==> config.mk <==
export PLATFORM = ihp-sg13g2
export DESIGN_NAME = fx_div_seq_flat
export DESIGN_NICKNAME = d
export VERILOG_FILES = /design/src/rtl/fx_div_seq_pkg.sv /design/src/rtl/fx_div_seq_if.sv /design/src/rtl/fx_div_seq_step.sv /design/src/rtl/fx_div_seq.sv /design/src/flat_wrapper.sv
export SDC_FILE = /design/constraint.sdc
export NUM_CORES = 1
export LEC_CHECK = 0
export ABC_AREA = 0
export BUFFER_PORTS_ARGS = -buffer_cell sg13g2_buf_4
export CAP_MARGIN = 10
export CELL_PAD_IN_SITES_DETAIL_PLACEMENT = 0
export CELL_PAD_IN_SITES_GLOBAL_PLACEMENT = 1
export CORE_MARGIN = 25
export CORE_UTILIZATION = 44
export DETAILED_ROUTE_END_ITERATION = 8
export PLACE_DENSITY_LB_ADDON = 0.1
export SETUP_SLACK_MARGIN = 0.15
export SYNTH_ARGS = -nofsm -noshare
export SYNTH_HDL_FRONTEND = slang
export SYNTH_HIERARCHICAL = 1
export SYNTH_SLANG_ARGS = --single-unit
==> constraint.sdc <==
create_clock -name clk -period 3.8 [get_ports clk]
set_input_delay 0.19 -clock clk [delete_from_list [all_inputs] [get_ports clk]]
set_output_delay 0.19 -clock clk [all_outputs]
set_load 0.01 [all_outputs]
==> src/rtl/fx_div_seq_pkg.sv <==
// fx_div_seq_pkg
//   Shared definitions for the fixed-point arithmetic blocks: default Q-format,
//   the divider FSM state type, and magnitude/saturation helpers.
//   The helpers work on 64-bit containers. Callers cast to and from their own
//   width, so they are valid for any format with WIDTH + FRAC_BITS <= 64.
package fx_div_seq_pkg;

  localparam int FX_WIDTH = 32;
  localparam int FX_FRAC  = 21;

  typedef enum logic [1:0] {
    IDLE = 2'd0,
    CALC = 2'd1,
    FIN  = 2'd2,
    DONE = 2'd3
  } fx_div_state_t;

  // Largest positive value of a width-bit two's complement number.
  function automatic logic [63:0] fx_max(input int width);
    logic [63:0] one;
    one = 64'd1;
    return (one << (width - 32'sd1)) - 64'd1;
  endfunction

  // Bit pattern of the most negative width-bit value, which is also its magnitude.
  function automatic logic [63:0] fx_min(input int width);
    logic [63:0] one;
    one = 64'd1;
    return one << (width - 32'sd1);
  endfunction

  // Magnitude of a sign-extended value. The most negative width-bit value maps
  // to 2^(width-1), which still fits in width unsigned bits.
  function automatic logic [63:0] fx_abs(input logic [63:0] v);
    logic [63:0] r;
    if (v[63]) begin
      r = ~v + 64'd1;
    end else begin
      r = v;
    end
    return r;
  endfunction

  // Overflow flag for a magnitude that will be given sign neg in width bits.
  function automatic logic fx_sat_ovf(input logic [63:0] mag, input logic neg, input int width);
    logic r;
    if (neg) begin
      r = (mag > fx_min(width));
    end else begin
      r = (mag > fx_max(width));
    end
    return r;
  endfunction

  // Signed result for a magnitude and sign, clamped to the width-bit range.
  // The caller keeps only the low width bits.
  function automatic logic [63:0] fx_sat_val(input logic [63:0] mag, input logic neg, input int width);
    logic [63:0] r;
    if (neg) begin
      if (mag > fx_min(width)) begin
        r = fx_min(width);
      end else begin
        r = ~mag + 64'd1;
      end
    end else begin
      if (mag > fx_max(width)) begin
        r = fx_max(width);
      end else begin
        r = mag;
      end
    end
    return r;
  endfunction

endpackage

==> src/rtl/fx_div_seq_if.sv <==
// fx_div_seq_if
//   Operand/result handshake bundle for the sequential fixed-point divider.
//   master : the producer/consumer. It drives the operands and out_ready.
//   slave  : the divider. It drives in_ready, the result and the flags.
interface fx_div_seq_if
  import fx_div_seq_pkg::*;
#(
  parameter int WIDTH = FX_WIDTH
) ();

  logic             in_valid;
  logic             in_ready;
  logic [WIDTH-1:0] numerator;
  logic [WIDTH-1:0] denominator;
  logic             out_valid;
  logic             out_ready;
  logic [WIDTH-1:0] result;
  logic             div_by_zero;
  logic             overflow;

  modport master (
    output in_valid, numerator, denominator, out_ready,
    input  in_ready, out_valid, result, div_by_zero, overflow
  );

  modport slave (
    input  in_valid, numerator, denominator, out_ready,
    output in_ready, out_valid, result, div_by_zero, overflow
  );

endinterface

==> src/rtl/fx_div_seq_step.sv <==
// fx_div_seq_step
//   One combinational restoring-division iteration.
//   rem_in  : partial remainder (always < divisor, so bit WIDTH is 0 on entry)
//   bit_in  : next dividend bit, shifted into the remainder LSB
//   divisor : unsigned divisor magnitude
//   rem_out : updated remainder
//   q_bit   : quotient bit produced by this step
module fx_div_seq_step #(
  parameter int WIDTH = 32
) (
  input  logic [WIDTH:0]   rem_in,
  input  logic             bit_in,
  input  logic [WIDTH-1:0] divisor,
  output logic [WIDTH:0]   rem_out,
  output logic             q_bit
);

  logic [WIDTH+1:0] trial_s;
  logic [WIDTH+1:0] diff_s;

  assign trial_s = {rem_in, bit_in};
  assign diff_s  = trial_s - {2'b00, divisor};

  // Subtract the divisor when it fits, otherwise keep the shifted remainder.
  always_comb begin
    rem_out = (WIDTH+1)'(trial_s);
    q_bit   = 1'b0;
    if (trial_s >= {2'b00, divisor}) begin
      rem_out = (WIDTH+1)'(diff_s);
      q_bit   = 1'b1;
    end else begin
      rem_out = (WIDTH+1)'(trial_s);
      q_bit   = 1'b0;
    end
  end

endmodule

==> src/rtl/fx_div_seq.sv <==
// fx_div_seq
//   Sequential signed fixed-point divider (Q(WIDTH-FRAC_BITS).FRAC_BITS) using
//   radix-2 restoring division on magnitudes. The quotient truncates toward zero
//   and saturates on overflow. A zero divisor returns a saturated result with
//   div_by_zero set.
//   clk  : rising-edge clock
//   rst  : asynchronous active-high reset
//   bus  : slave side of fx_div_seq_if. The inputs are in_valid, numerator,
//          denominator and out_ready. The outputs are in_ready, out_valid,
//          result, div_by_zero and overflow, all registered.
//   Requires WIDTH + FRAC_BITS <= 64 and FRAC_BITS >= 1.
module fx_div_seq
  import fx_div_seq_pkg::*;
#(
  parameter int WIDTH     = FX_WIDTH,
  parameter int FRAC_BITS = FX_FRAC
) (
  input logic          clk,
  input logic          rst,
  fx_div_seq_if.slave  bus
);

  localparam int N  = WIDTH + FRAC_BITS;
  localparam int CW = $clog2(N);

  localparam logic [WIDTH-1:0] FX_MAX   = WIDTH'(fx_max(WIDTH));
  localparam logic [WIDTH-1:0] FX_MIN   = WIDTH'(fx_min(WIDTH));
  localparam logic [CW-1:0]    CNT_LAST = CW'(N - 1);
  localparam logic [CW-1:0]    CNT_ONE  = {{(CW-1){1'b0}}, 1'b1};

  fx_div_state_t    state_q, state_d;
  logic [CW-1:0]    count_q, count_d;
  logic [N-1:0]     dividend_q, dividend_d;
  logic [N-1:0]     quot_q, quot_d;
  logic [WIDTH:0]   rem_q, rem_d;
  logic [WIDTH-1:0] divisor_q, divisor_d;
  logic             sign_q, sign_d;
  logic             in_ready_q, in_ready_d;
  logic             out_valid_q, out_valid_d;
  logic [WIDTH-1:0] result_q, result_d;
  logic             dbz_q, dbz_d;
  logic             ovf_q, ovf_d;

  logic [WIDTH-1:0] n_abs_s;
  logic [WIDTH-1:0] d_abs_s;
  logic [WIDTH:0]   step_rem_s;
  logic             step_q_s;

  // Magnitudes are taken on sign-extended copies so that FX_MIN maps to 2^(WIDTH-1).
  assign n_abs_s = WIDTH'(fx_abs(64'(signed'(bus.numerator))));
  assign d_abs_s = WIDTH'(fx_abs(64'(signed'(bus.denominator))));

  fx_div_seq_step #(
    .WIDTH (WIDTH)
  ) u_step (
    .rem_in  (rem_q),
    .bit_in  (dividend_q[N-1]),
    .divisor (divisor_q),
    .rem_out (step_rem_s),
    .q_bit   (step_q_s)
  );

  // Next-state and next-output logic for the IDLE/CALC/FIN/DONE sequence.
  always_comb begin
    state_d     = state_q;
    count_d     = count_q;
    dividend_d  = dividend_q;
    quot_d      = quot_q;
    rem_d       = rem_q;
    divisor_d   = divisor_q;
    sign_d      = sign_q;
    in_ready_d  = in_ready_q;
    out_valid_d = out_valid_q;
    result_d    = result_q;
    dbz_d       = dbz_q;
    ovf_d       = ovf_q;
    case (state_q)
      IDLE: begin
        if (bus.in_valid && in_ready_q) begin
          sign_d     = bus.numerator[WIDTH-1] ^ bus.denominator[WIDTH-1];
          dividend_d = {n_abs_s, {FRAC_BITS{1'b0}}};
          divisor_d  = d_abs_s;
          rem_d      = {(WIDTH+1){1'b0}};
          quot_d     = {N{1'b0}};
          count_d    = {CW{1'b0}};
          in_ready_d = 1'b0;
          if (bus.denominator == {WIDTH{1'b0}}) begin
            // Zero divisor skips the iterations. The result saturates toward the numerator's sign.
            state_d     = DONE;
            out_valid_d = 1'b1;
            dbz_d       = 1'b1;
            ovf_d       = 1'b0;
            result_d    = bus.numerator[WIDTH-1] ? FX_MIN : FX_MAX;
          end else begin
            state_d = CALC;
            dbz_d   = 1'b0;
            ovf_d   = 1'b0;
          end
        end else begin
          state_d = IDLE;
        end
      end
      CALC: begin
        rem_d      = step_rem_s;
        quot_d     = {quot_q[N-2:0], step_q_s};
        dividend_d = {dividend_q[N-2:0], 1'b0};
        if (count_q == CNT_LAST) begin
          state_d = FIN;
          count_d = {CW{1'b0}};
        end else begin
          state_d = CALC;
          count_d = count_q + CNT_ONE;
        end
      end
      FIN: begin
        // The negative range reaches one step further than the positive range (|FX_MIN| = FX_MAX + 1).
        ovf_d       = fx_sat_ovf(64'(quot_q), sign_q, WIDTH);
        result_d    = WIDTH'(fx_sat_val(64'(quot_q), sign_q, WIDTH));
        dbz_d       = 1'b0;
        out_valid_d = 1'b1;
        state_d     = DONE;
      end
      DONE: begin
        // out_valid is always high here, so out_ready alone completes the handoff.
        if (bus.out_ready) begin
          out_valid_d = 1'b0;
          in_ready_d  = 1'b1;
          state_d     = IDLE;
        end else begin
          state_d = DONE;
        end
      end
      default: begin
        state_d     = IDLE;
        in_ready_d  = 1'b1;
        out_valid_d = 1'b0;
        count_d     = {CW{1'b0}};
      end
    endcase
  end

  // State, datapath and output registers. Reset discards any operation in flight.
  always_ff @(posedge clk or posedge rst) begin
    if (rst) begin
      state_q     <= IDLE;
      count_q     <= {CW{1'b0}};
      dividend_q  <= {N{1'b0}};
      quot_q      <= {N{1'b0}};
      rem_q       <= {(WIDTH+1){1'b0}};
      divisor_q   <= {WIDTH{1'b0}};
      sign_q      <= 1'b0;
      in_ready_q  <= 1'b1;
      out_valid_q <= 1'b0;
      result_q    <= {WIDTH{1'b0}};
      dbz_q       <= 1'b0;
      ovf_q       <= 1'b0;
    end else begin
      state_q     <= state_d;
      count_q     <= count_d;
      dividend_q  <= dividend_d;
      quot_q      <= quot_d;
      rem_q       <= rem_d;
      divisor_q   <= divisor_d;
      sign_q      <= sign_d;
      in_ready_q  <= in_ready_d;
      out_valid_q <= out_valid_d;
      result_q    <= result_d;
      dbz_q       <= dbz_d;
      ovf_q       <= ovf_d;
    end
  end

  assign bus.in_ready    = in_ready_q;
  assign bus.out_valid   = out_valid_q;
  assign bus.result      = result_q;
  assign bus.div_by_zero = dbz_q;
  assign bus.overflow    = ovf_q;

endmodule

==> src/flat_wrapper.sv <==
// flat-port wrapper written by rule: the top's interface ports become plain ports
module fx_div_seq_flat import fx_div_seq_pkg::*;
#(
  parameter int WIDTH     = FX_WIDTH,
  parameter int FRAC_BITS = FX_FRAC
)
  (clk, rst, bus_in_valid, bus_numerator, bus_denominator, bus_out_ready, bus_in_ready, bus_out_valid, bus_result, bus_div_by_zero, bus_overflow);
  fx_div_seq_if #(.WIDTH(WIDTH)) bus_i ();
  input logic clk;
  input logic rst;
  input wire logic [$bits(bus_i.in_valid)-1:0] bus_in_valid;
  input wire logic [$bits(bus_i.numerator)-1:0] bus_numerator;
  input wire logic [$bits(bus_i.denominator)-1:0] bus_denominator;
  input wire logic [$bits(bus_i.out_ready)-1:0] bus_out_ready;
  output wire logic [$bits(bus_i.in_ready)-1:0] bus_in_ready;
  output wire logic [$bits(bus_i.out_valid)-1:0] bus_out_valid;
  output wire logic [$bits(bus_i.result)-1:0] bus_result;
  output wire logic [$bits(bus_i.div_by_zero)-1:0] bus_div_by_zero;
  output wire logic [$bits(bus_i.overflow)-1:0] bus_overflow;
  assign bus_i.in_valid = bus_in_valid;
  assign bus_i.numerator = bus_numerator;
  assign bus_i.denominator = bus_denominator;
  assign bus_i.out_ready = bus_out_ready;
  assign bus_in_ready = bus_i.in_ready;
  assign bus_out_valid = bus_i.out_valid;
  assign bus_result = bus_i.result;
  assign bus_div_by_zero = bus_i.div_by_zero;
  assign bus_overflow = bus_i.overflow;
  fx_div_seq #(.WIDTH(WIDTH), .FRAC_BITS(FRAC_BITS)) u_core (.clk(clk), .rst(rst), .bus(bus_i));
endmodule
# Word level (Yosys, flattened, before mapping)
# Index checks and enable logic that the tools add are counted.
# totals
out_inout_bits	36
mem_bits_ro	0
n_memories	0
wordCells	81
latchBits	0
regBits	216
input_bits	68
ram_bits	0
# classes
reduce_logical	13
bitwise	4
n_addsub	5
div_mod_pow	0
muxes	37
n_mul	0
n_lt_le_gt_ge	3
n_shift	0
n_eq_ne	7
# op_table
operator	count
$mux 32	8
$pmux 53 s2	2
$mux 53	2
$add 32x1->32 const B	3
$not 32->32	3
$mux 33	2
$pmux 33 s2	1
$pmux 32 s2	1
$gt 53x31->1 const B	1
$gt 53x32->1 const B	1
$ge 34x32->1	1
$sub 33x32->33	1
$logic_not 32->1	1
$mux 6	2
$pmux 6 s2	1
$mux 1	9
$mux 2	4
$pmux 2 s4	1
$add 6x1->6 const B	1
$eq 6x6->1 const B	1
$pmux 1 s2	3
$reduce_and 2->1	3
$reduce_and 3->1	2
$reduce_bool 2->1	3
10 further kinds	12

# Depth between registers and ports, before layout
# Gate-level depths: netlist (run 1).
# logic_depth
depth_word	5
ltp_mapped	16
ltp_nobuf	14

# Hierarchy
# Netlist (run 1), hierarchy kept.
# by_module_without_submodules
mod	seq_area_each_um2	instances	cells_each	area_per_inst_um2
fx_div_seq	9552.8	1	1161	18638.6
fx_div_seq_step	0.0	1	377	3859.0

# Worst setup path after synthesis (run 1)
# OpenSTA, ideal clock, no wires.
# synth_path
path_kind	register -> register
from	register u_core.divisor_q[0]
to	register u_core.rem_q[11]
path_slack_ps	1684
synth_period_minus_slack_ps	2116
t_required_ps	3684
n_path_buf	2
setup_ps	116
t_arrival_ps	2000
path_stages_with_launch	16
path_cell_list	dfrbpq_1 nor2b_2 a221oi_1 a21o_1 a221oi_1 a21oi_1 o21ai_1 a21oi_2 a221oi_1 o21ai_1 buf_4 buf_16 nand2_2 xnor2_1 a22oi_1 inv_1
# synth_between
elab_chain_cells	3
elab_cells_between_ends	4
classes_between	add/sub: 1; order compare: 1; mux: 2
# synth_rtl
item	line	source
from (decl)	fx_div_seq.sv:36	logic [WIDTH-1:0] divisor_q, divisor_d;
from (signal assigned)	fx_div_seq.sv:150	divisor_q <= {WIDTH{1'b0}};
from (signal assigned)	fx_div_seq.sv:163	divisor_q <= divisor_d;
$sub 33x32->33 / $ge 34x32->1 (equally long branches)	fx_div_seq_step.sv:22, fx_div_seq_step.sv:28	
$mux 33 (*)	fx_div_seq_step.sv:28	if (trial_s >= {2'b00, divisor}) begin
via u_core.step_rem_s[11]	fx_div_seq.sv:46	logic [WIDTH:0] step_rem_s;
$pmux 33 s2 (*)	fx_div_seq.sv:77	case (state_q)
to (signal assigned)	fx_div_seq.sv:149	rem_q <= {(WIDTH+1){1'b0}};
to (signal assigned)	fx_div_seq.sv:162	rem_q <= rem_d;
to (decl)	fx_div_seq.sv:35	logic [WIDTH:0] rem_q, rem_d;
# The timed path passes the listed nets; every way through them passes the cells marked *.
# A chain may end at the register's enable or synchronous reset.

# Worst setup path in the final report (run 1)
# layout_path
from	register u_core.dividend_q[52]
to	register u_core.rem_q[23]
# layout_between
elab_chain_cells	3
elab_cells_between_ends	4
classes_between	add/sub: 1; order compare: 1; mux: 2
# layout_rtl
item	line	source
from (decl)	fx_div_seq.sv:33	logic [N-1:0] dividend_q, dividend_d;
from (signal assigned)	fx_div_seq.sv:147	dividend_q <= {N{1'b0}};
from (signal assigned)	fx_div_seq.sv:160	dividend_q <= dividend_d;
$sub 33x32->33 / $ge 34x32->1 (equally long branches)	fx_div_seq_step.sv:22, fx_div_seq_step.sv:28	
$mux 33 (*)	fx_div_seq_step.sv:28	
via u_core.step_rem_s[23]	fx_div_seq.sv:46	
$pmux 33 s2 (*)	fx_div_seq.sv:77	
# Marked as above.

==> impl.org, run 1 <==
** Run status
- The flow ran to the end, but the final reports show violations.
- Failing checks :: max-fanout violations

** STA
- Setup repair after global routing left no endpoint under its margin.
- The max-fanout violation count came to 1.
- Hold timing on the final database bottoms out at a slack of 0.0319 ns.
- The routed design could run at a clock period as short as 2.79 ns.
- Static timing analysis puts the maximum clock frequency at 358 MHz.
- The number of pins exceeding their max-slew limit in the final report came to 0.
- Headroom to the max-slew limit came out at 74.4%.
- Total negative setup slack :: 0 ns
- The number of endpoints with negative hold slack in the final report is 0.
- The clock arrives with 0.0137 ns of skew.
- Final count of negative-setup-slack endpoints :: 0
- Final critical-path share of the clock period :: 73.4%
- Worst-Margin Slew :: 0.643 ns

** Layout
- Relative to the synthesized area, the layout overhead comes to 12.9%.
- Area used by multi-input combinational logic :: 0.0111 mm²
- Summing all flip-flop and latch instances after layout gives 0.00955 mm².
- The net count of the finished layout is 1770.
- Fraction of final layout cells sized beyond drive strength 1 :: 11.2%
- Fillcell total :: 3004
- The number of antenna diodes in the final layout is 0.
- Post-layout util :: 50.5%

** Drt
- The highest metal layer carrying signal wires in the routed design is Metal4.
- Before antenna repair, the detailed router went through 5 iterations.
- After detailed routing, the Metal3 layer carries 20900 µm of wire.
- Total number of vias :: 11300
- Wire length on Metal4 :: 1670 µm
- For this block, wires on Metal2 add up to 26700 µm.
- The detail route stage leaves a number of antenna-violating nets equal to 0.
- Final wirelength :: 49300 µm
- DRC marker count from the first detailed-route iteration :: 673
- After detailed routing, the average wire length per cell comes to 28.9 µm.
- Dividing the detail-routed via count by the number of cells gives 6.64.
- DRC Markers :: 0

** Placement
- Input/output buffers :: 103
- The wire-length estimate of the detail-placed layout is 38500 µm.
- Routability-driven placement finished with a final weighted congestion of 0.488.

** Synthesis
- Dominant register cell in the synthesized netlist :: sg13g2_dfrbpq_1
- Of the synthesized area, sequential elements account for 42.5%.
- Counting flops and latches in the post-synthesis netlist gives 195.
- Counting distinct cell types in the post-synthesis netlist gives 39.
- Net count of the mapped netlist :: 1606
- For this run, the number of Yosys warnings is 5.
- The cell count after synthesis came out at 1538.
- Mapped Avg Cell Area :: 14.6 µm²
- The synthesized netlist occupies a cell area of 0.0225 mm².

** Pwr
- In this run the static leakage power is 1.69 µW.
- Across the VDD grid, the largest voltage drop is 0.0198 V.
- In this run the power density over the cells is 432 mW/mm².

** Global route
- Antenna violations before repair :: 0
- First-pass GRT wire length :: 77200 µm
- For this run the aggregate overflow at the end of global routing stands at 0.
- Gr usage total :: 8.50%
- Via count of the first global-routing pass :: 11400
- Entering global routing, the biggest net connects 17 pins.

** Worst setup path
- For flop-to-flop paths, the worst setup slack is 1.01 ns.
- Startpoint of the lowest-slack register-to-register path :: u_core/dividend_q[52]
- Along the worst path, the maximum fanout reaches 8.
- For the worst setup path, the data required time is 4.06 ns.
- Register-to-Register Path Depth :: 15
- STA classifies the critical path startpoint as a flop.
- CP Data Arrival Time :: 3.05 ns
- Type of the worst setup path :: flop to flop
- Kind of capture point of the worst setup path :: flop
- End of the worst register-to-register path :: u_core/rem_q[23]

** Clocking
- Clock root cell :: sg13g2_buf_8
- Later-pin clock latency in the skew report :: 0.38 ns
- Total CTS buffers :: 49
- Post-CTS Setup Bufs :: 0
- Clock transition at the registers of the reported paths :: 0.03 ns
- CTS tree :: done
- The H-tree was split into 5 levels.
- The clock passes through at most 3 buffers.
- Number of resized instances in the post-cts repair step :: 0
- Sink Count :: 195

** Floorplan
- The die covers 0.0763 mm².
- The core region is 0.0503 mm².
- Top Ports :: 104
- Chip Width :: 276 µm
- Cell Rows :: 59
- The floorplan step set the die height to 276 µm.
- Tap Cells :: 0
- Once the floorplan was initialized, standard cells occupied 44.7% of the core.

** Min path
- Number of cells traversed by the worst hold path :: 2
- Source of the worst hold timing path :: bus_denominator[0]
- The worst hold path terminates at u_core/divisor_q[0].
- HP Class :: input pin to flop

** Flow run
- Max-cap violations in this run came to 0.
synthesized netlist by cell type, types with 12 or more instances:
master | instances | share of area, %
sg13g2_a21o_1 | 25 | 1.4
sg13g2_nor4_1 | 25 | 1.2
sg13g2_nand2_2 | 19 | 0.92
sg13g2_nor2b_1 | 32 | 1.3
sg13g2_or2_1 | 16 | 0.65
sg13g2_a22oi_1 | 120 | 5.8
sg13g2_nand2b_1 | 43 | 1.7
sg13g2_nand3_1 | 25 | 1.0
sg13g2_xor2_1 | 58 | 3.7
sg13g2_buf_1 | 98 | 3.2
sg13g2_a21oi_1 | 71 | 2.9
sg13g2_nor3_1 | 65 | 2.6
sg13g2_or4_1 | 12 | 0.77
sg13g2_inv_1 | 140 | 3.4
sg13g2_o21ai_1 | 173 | 7.0
sg13g2_xnor2_1 | 73 | 4.7
sg13g2_dfrbpq_1 | 195 | 42
sg13g2_mux2_1 | 14 | 1.1
sg13g2_a221oi_1 | 24 | 1.5
sg13g2_nand2_1 | 117 | 3.8
sg13g2_and2_1 | 13 | 0.52
sg13g2_nand4_1 | 17 | 0.82
sg13g2_nor2_1 | 99 | 3.2
cell families (layout without fill, tap and decap cells):
group | count (synthesis) | count (layout) | share of synthesized area (%)
simple gates | 521 | 521 | 21.1
buf+inv | 263 | 428 | 8.23
xor+xnor | 131 | 131 | 8.45
mux | 14 | 14 | 1.13
flops | 195 | 195 | 42.5
compound gates | 414 | 414 | 18.6
state kept, by name, indices dropped and copies added (netlist names), 2 cells and up:
signal / flops
u_core/count_q: 6
u_core/state_q: 2
u_core/dividend_q: 32
u_core/divisor_q: 32
u_core/bus.result: 32
u_core/rem_q: 33
u_core/quot_q: 53
metrics by stage:
stage	worst slack, ns	instance area (µm²)	total power (µW)	instances
after floorplan	1.68	22500	7980	1538
after global placement	1.14	23900	9030	1650
after detailed placement	1.01	23900	9070	1650
after CTS	0.994	25400	11000	1703
after global routing	0.703	25400	11700	1703
final	1.01	25400	11000	1703
critical path, cell delays in order (launching register included):
cell and delay (ns):
sg13g2_dfrbpq_1 0.20, sg13g2_nand2b_2 0.13, sg13g2_o21ai_1 0.18, sg13g2_a22oi_1 0.14, sg13g2_a221oi_1 0.30, sg13g2_a21oi_1 0.09, sg13g2_o21ai_1 0.29, sg13g2_a21oi_2 0.15
sg13g2_a221oi_1 0.28, sg13g2_o21ai_1 0.20, sg13g2_buf_1 0.23, sg13g2_and2_1 0.13, sg13g2_mux2_1 0.12, sg13g2_xnor2_1 0.10, sg13g2_a22oi_1 0.08, sg13g2_inv_1 0.04
repair_timing:
action / 4_1_cts / 5_1_grt
setup endpoints to repair: 0 / 0
hold buffers: 1 / 0
endpoints found under the hold margin: 1 / 0
layout make-up:
cell class,instances,area share (%)
clock buffers,49,5.92
clock inverters,3,0.0643
inverters,141,3.05
multi-input cells,1080,43.7
flip-flops and latches,195,37.6
repair buffers,235,9.70
worst max-delay path by stage:
| stage | from | to | slack, ns | depth (start not counted) |
|---|---|---|---|---|
| floorplan | u_core/divisor_q[0] | u_core/rem_q[11] | 1.68 | 15 |
| global placement | u_core/divisor_q[0] | u_core/rem_q[23] | 1.14 | 15 |
| detailed placement | u_core/dividend_q[52] | u_core/rem_q[23] | 1.01 | 15 |
| CTS | u_core/dividend_q[52] | u_core/rem_q[23] | 0.99 | 15 |
| global route | u_core/dividend_q[52] | u_core/rem_q[23] | 0.70 | 15 |
| finish | u_core/dividend_q[52] | u_core/rem_q[23] | 1.01 | 15 |
cell usage in the layout (no fill, tap or decap), types with 33 or more instances in the layout:
master and n:
sg13g2_buf_1 130, sg13g2_nor2_1 99, sg13g2_nand2_1 117, sg13g2_o21ai_1 173, sg13g2_a21oi_1 71, sg13g2_xnor2_1 73, sg13g2_a22oi_1 120, sg13g2_nor3_1 65
sg13g2_dfrbpq_1 195, sg13g2_buf_4 103, sg13g2_inv_1 142, sg13g2_buf_8 33, sg13g2_nand2b_1 43, sg13g2_xor2_1 58
power by group:
group          switching (µW)  internal [µW]
Sequential                611           4090
Clock                     650           1250
Combinational            2480           1900
metal layers:
metal | track usage, % | up-vias
Metal1 | - | 5773
Metal2 | 21.9 | 5273
Metal3 | 13.0 | 257
Metal4 | 0.0336 | 0
Metal5 | 0 | -
Power figures use the tool's default switching activity.
==> run 2: changes to the inputs <==
CORE_UTILIZATION = 45   (was 44)
clock period = 2.6 ns   (was 3.8 ns; I/O delays follow)
==> run 2 against run 1 <==
Compared with the run above:
- the run still ends with max-fanout violations unresolved
- via count grew 0.81%
- highest routed layer is now Metal5
- clock power grew 46%
- sequential share of layout area shrank 1.3 points
- hold slack lost 0.0058 ns
- flip-flop and latch count is the same
- first-iteration DRC count shrank 8.0%
- critical path depth grew 2
- die area shrank 1.8%
- global-route usage grew 0.071 points
- combinational power grew 50%
==> impl.org, run 2 (synthesis results as in run 1) <==
** Layout
- Registers with the highest flip-flop counts :: u_core/quot_q: 53 flops, u_core/rem_q: 33 flops
- Fraction of final layout cells sized beyond drive strength 1 :: 11.5% (+0.33 points)
- The number of flip-flops under the largest register name was 53 (unchanged).
- The area used by multi-input combinational logic is 0.0111 mm² (+0.16%).
- Counting flops per register, the top entry is u_core/quot_q.
- The post-layout net count is 1835 (+3.7%).
- From synthesis to final layout, the design area changed by 17.1%.
- Sequential standard cell area :: 0.00955 mm² (about the same)
- Diodes inserted :: 0 (unchanged)
- Fillcell total :: 2799 (-6.8%)
- Highest-count cells in the layout ignoring fill and taps :: sg13g2_dfrbpq_1, sg13g2_o21ai_1, sg13g2_inv_1
- Post-layout util :: 54.0% (+3.5 points)
- The library cell used most frequently in the layout, excluding fill and tap cells, is sg13g2_dfrbpq_1.

** Worst setup path
- STA classifies the critical path startpoint as a flop.
- The worst setup path is of the flop to flop kind.
- The largest individual stage delay along the critical path comes from the cell sg13g2_a221oi_1.
- The worst setup path is captured at a flop.
- In this run the critical register-to-register path is launched from u_core/divisor_q[0].
- CP Data Arrival Time :: 2.49 ns (-0.56 ns)
- Reg-to-reg slack, setup :: 0.37 ns (-0.64 ns)
- End of the worst register-to-register path :: u_core/rem_q[0]
- The number of buffers and inverters on the critical path is 5 (+3).
- The delay of the slowest critical-path stage was 0.22 ns (-0.08 ns).
- Traced cell by cell, the critical path runs through nor2b_2 > a221oi_1 > a21o_1 > a221oi_1 > a21oi_1 > o21ai_1 > buf_2 > a21oi_2 > a221oi_1 > o21ai_1 > buf_2 > buf_8 > buf_2 > nand2_1 > xnor2_1 > a22oi_1 > inv_1.
- The kind of cell with the highest combined delay along the critical path is compound AO/OA/AOI/OAI gates.
- Critical path peak fanout :: 7 (-1)
- The required time at the worst-slack endpoint is 2.86 ns (-1.20 ns).
- Register-to-Register Path Depth :: 17 (+2)

** Global route
- The remaining global-route overflow was 0 (unchanged).
- Antenna violations before repair :: 0 (unchanged)
- Via count of the first global-routing pass :: 11600 (+1.7%)
- The maximum number of pins on one net before global-route repair was 17 (unchanged).
- The global-route usage over all layers is 8.58% (+0.071 points).
- First-pass GRT wire length :: 78000 µm (+0.99%)

** Min path
- The depth of the worst hold-timing path is 3 (+1).
- HP Class :: input pin to flop
- The path with the worst hold slack has its endpoint at u_core/dividend_q[49].
- Source of the worst hold timing path :: bus_numerator[28]

** STA
- The final count of negative-setup-slack endpoints was 0 (unchanged).
- Maximum clock frequency :: 448 MHz (+25%)
- Setup repair after global routing left no endpoint under its margin.
- The minimum period implied by the final worst setup slack is 2.23 ns (-0.559 ns).
- Final setup skew :: 0.00893 ns (-0.00477 ns)
- Total negative setup slack :: 0 ns (unchanged)
- Final hold violation count :: 0 (unchanged)
- The number of pins exceeding their max-slew limit in the final report is 0 (unchanged).
- Worst-Margin Slew :: 0.531 ns (-0.112 ns)
- The max-fanout violation count is 1 (unchanged).
- The headroom to the max-slew limit was 78.8% (+4.5 points).
- Final critical-path share of the clock period :: 85.8% (+12 points)

** Clocking
- The buffer depth of the longest clock path came to 3 (unchanged).
- The number of buffers inserted during clock tree synthesis is 49 (unchanged).
- The tree is rooted in a sg13g2_buf_8.
- Clock transition at the registers of the reported paths :: 0.03 ns (about the same)
- Sink Count :: 195 (unchanged)
- CTS tree :: done
- Later-pin clock latency in the skew report :: 0.37 ns (about the same)
- CTS HTree Levels :: 5 (unchanged)

** Floorplan
- The horizontal die dimension came to 274 µm (-0.92%).
- Die area :: 0.0749 mm² (-1.8%)
- Tap Cells :: 0 (unchanged)
- Y dimension of the die :: 274 µm (-0.92%)
- Top Ports :: 104 (unchanged)
- The core area was 0.0488 mm² (-2.9%).
- The starting density of the core came to 46.1% (+1.4 points).
- Cell Rows :: 58 (-1.7%)

** Flow run
- The count of maximum capacitance violations came to 0 (unchanged).

** Drt
- Final wirelength :: 49800 µm (+0.96%)
- DRC marker count from the first detailed-route iteration :: 619 (-8.0%)
- Number of detailed-routing iterations run before antenna repair :: 5 (unchanged)
- Total number of vias :: 11400 (+0.81%)
- The post-route antenna net violation count is 0 (unchanged).
- Via count normalized by instance count :: 6.45 (-2.9%)
- DRC Markers :: 0 (unchanged)
- DR WL/cell :: 28.1 µm (-2.8%)

** Pwr
- The leakage power of the design is 1.56 µW (-7.5%).
- The power density over cell area came to 615 mW/mm² (+42%).
- The maximum ir drop on the vdd rail is 0.00971 V (-51%).

** Placement
- Input/output buffers :: 103 (unchanged)
- Final estimated routing congestion in global placement :: 0.485 (-0.57%)
- The total half-perimeter wirelength after legalization and detailed placement is 38700 µm (+0.49%).

** Run status
- The final reports fail on max-fanout violations.
- The flow ran to the end, but the final reports show violations.
==> run 2: layer usage <==
| layer | wire length (µm) | GRT usage, % |
|---|---|---|
| Metal2 | 27800 | 22.1 |
| Metal3 | 20600 | 12.9 |
| Metal4 | 1300 | 0.220 |
| Metal5 | 14 | 0 |
==> run 2: report_power, final <==
group / total, µW / switching, µW / internal [µW]
registers: 6840 / 865 / 5970
clock network: 2770 / 943 / 1830
logic: 6590 / 3680 / 2910
==> run 2: metrics by stage <==
step	instance area (µm²)	power [µW]	std cells	worst slack (ns)	hold slack (ns)
after CTS	26300	16200	1763	0.231	0.000229
after global placement	24000	13300	1666	0.330	0.275
after global routing	26300	17300	1768	0.147	0.00330
after detailed placement	24000	13300	1666	0.258	0.283
final	26300	16200	1768	0.368	0.0261
after floorplan	22500	11700	1538	0.484	0.259
==> run 2: worst max-delay path by stage <==
stage,startpoint,to,depth (start not counted)
2_1_floorplan,u_core/divisor_q[0],u_core/rem_q[11],15
3_3_place_gp,u_core/divisor_q[0],u_core/rem_q[23],15
3_5_place_dp,u_core/divisor_q[0],u_core/rem_q[0],16
5_1_grt,u_core/dividend_q[52],u_core/rem_q[0],17
4_1_cts,u_core/divisor_q[0],u_core/rem_q[0],16
6_report,u_core/divisor_q[0],u_core/rem_q[0],17
==> run 2: timing repair <==
action / 4_1_cts / 5_1_grt
setup buffers: 0 / 4
endpoints found under the setup margin: 0 / 33
hold buffers: 45 / 1
resized for setup: 0 / 5
endpoints found under the hold margin: 48 / 1
==> run 2: tightest hold or removal path, delay by kind of cell <==
family,cells,cell delay [ns]
AOI/OAI and AO/OA,1,0.07
xor gates and xnor gates,1,0.10
buffers and inverters,1,0.06
==> run 2: cell type report <==
| cell class | instances | share of cell area [%] |
|---|---|---|
| multi-input cells | 1080 | 42.2 |
| flip-flops and latches | 195 | 36.3 |
| repair buffers | 300 | 12.8 |
| clock buffers | 49 | 5.71 |
| inverters | 141 | 2.94 |
| clock inverters | 3 | 0.0620 |
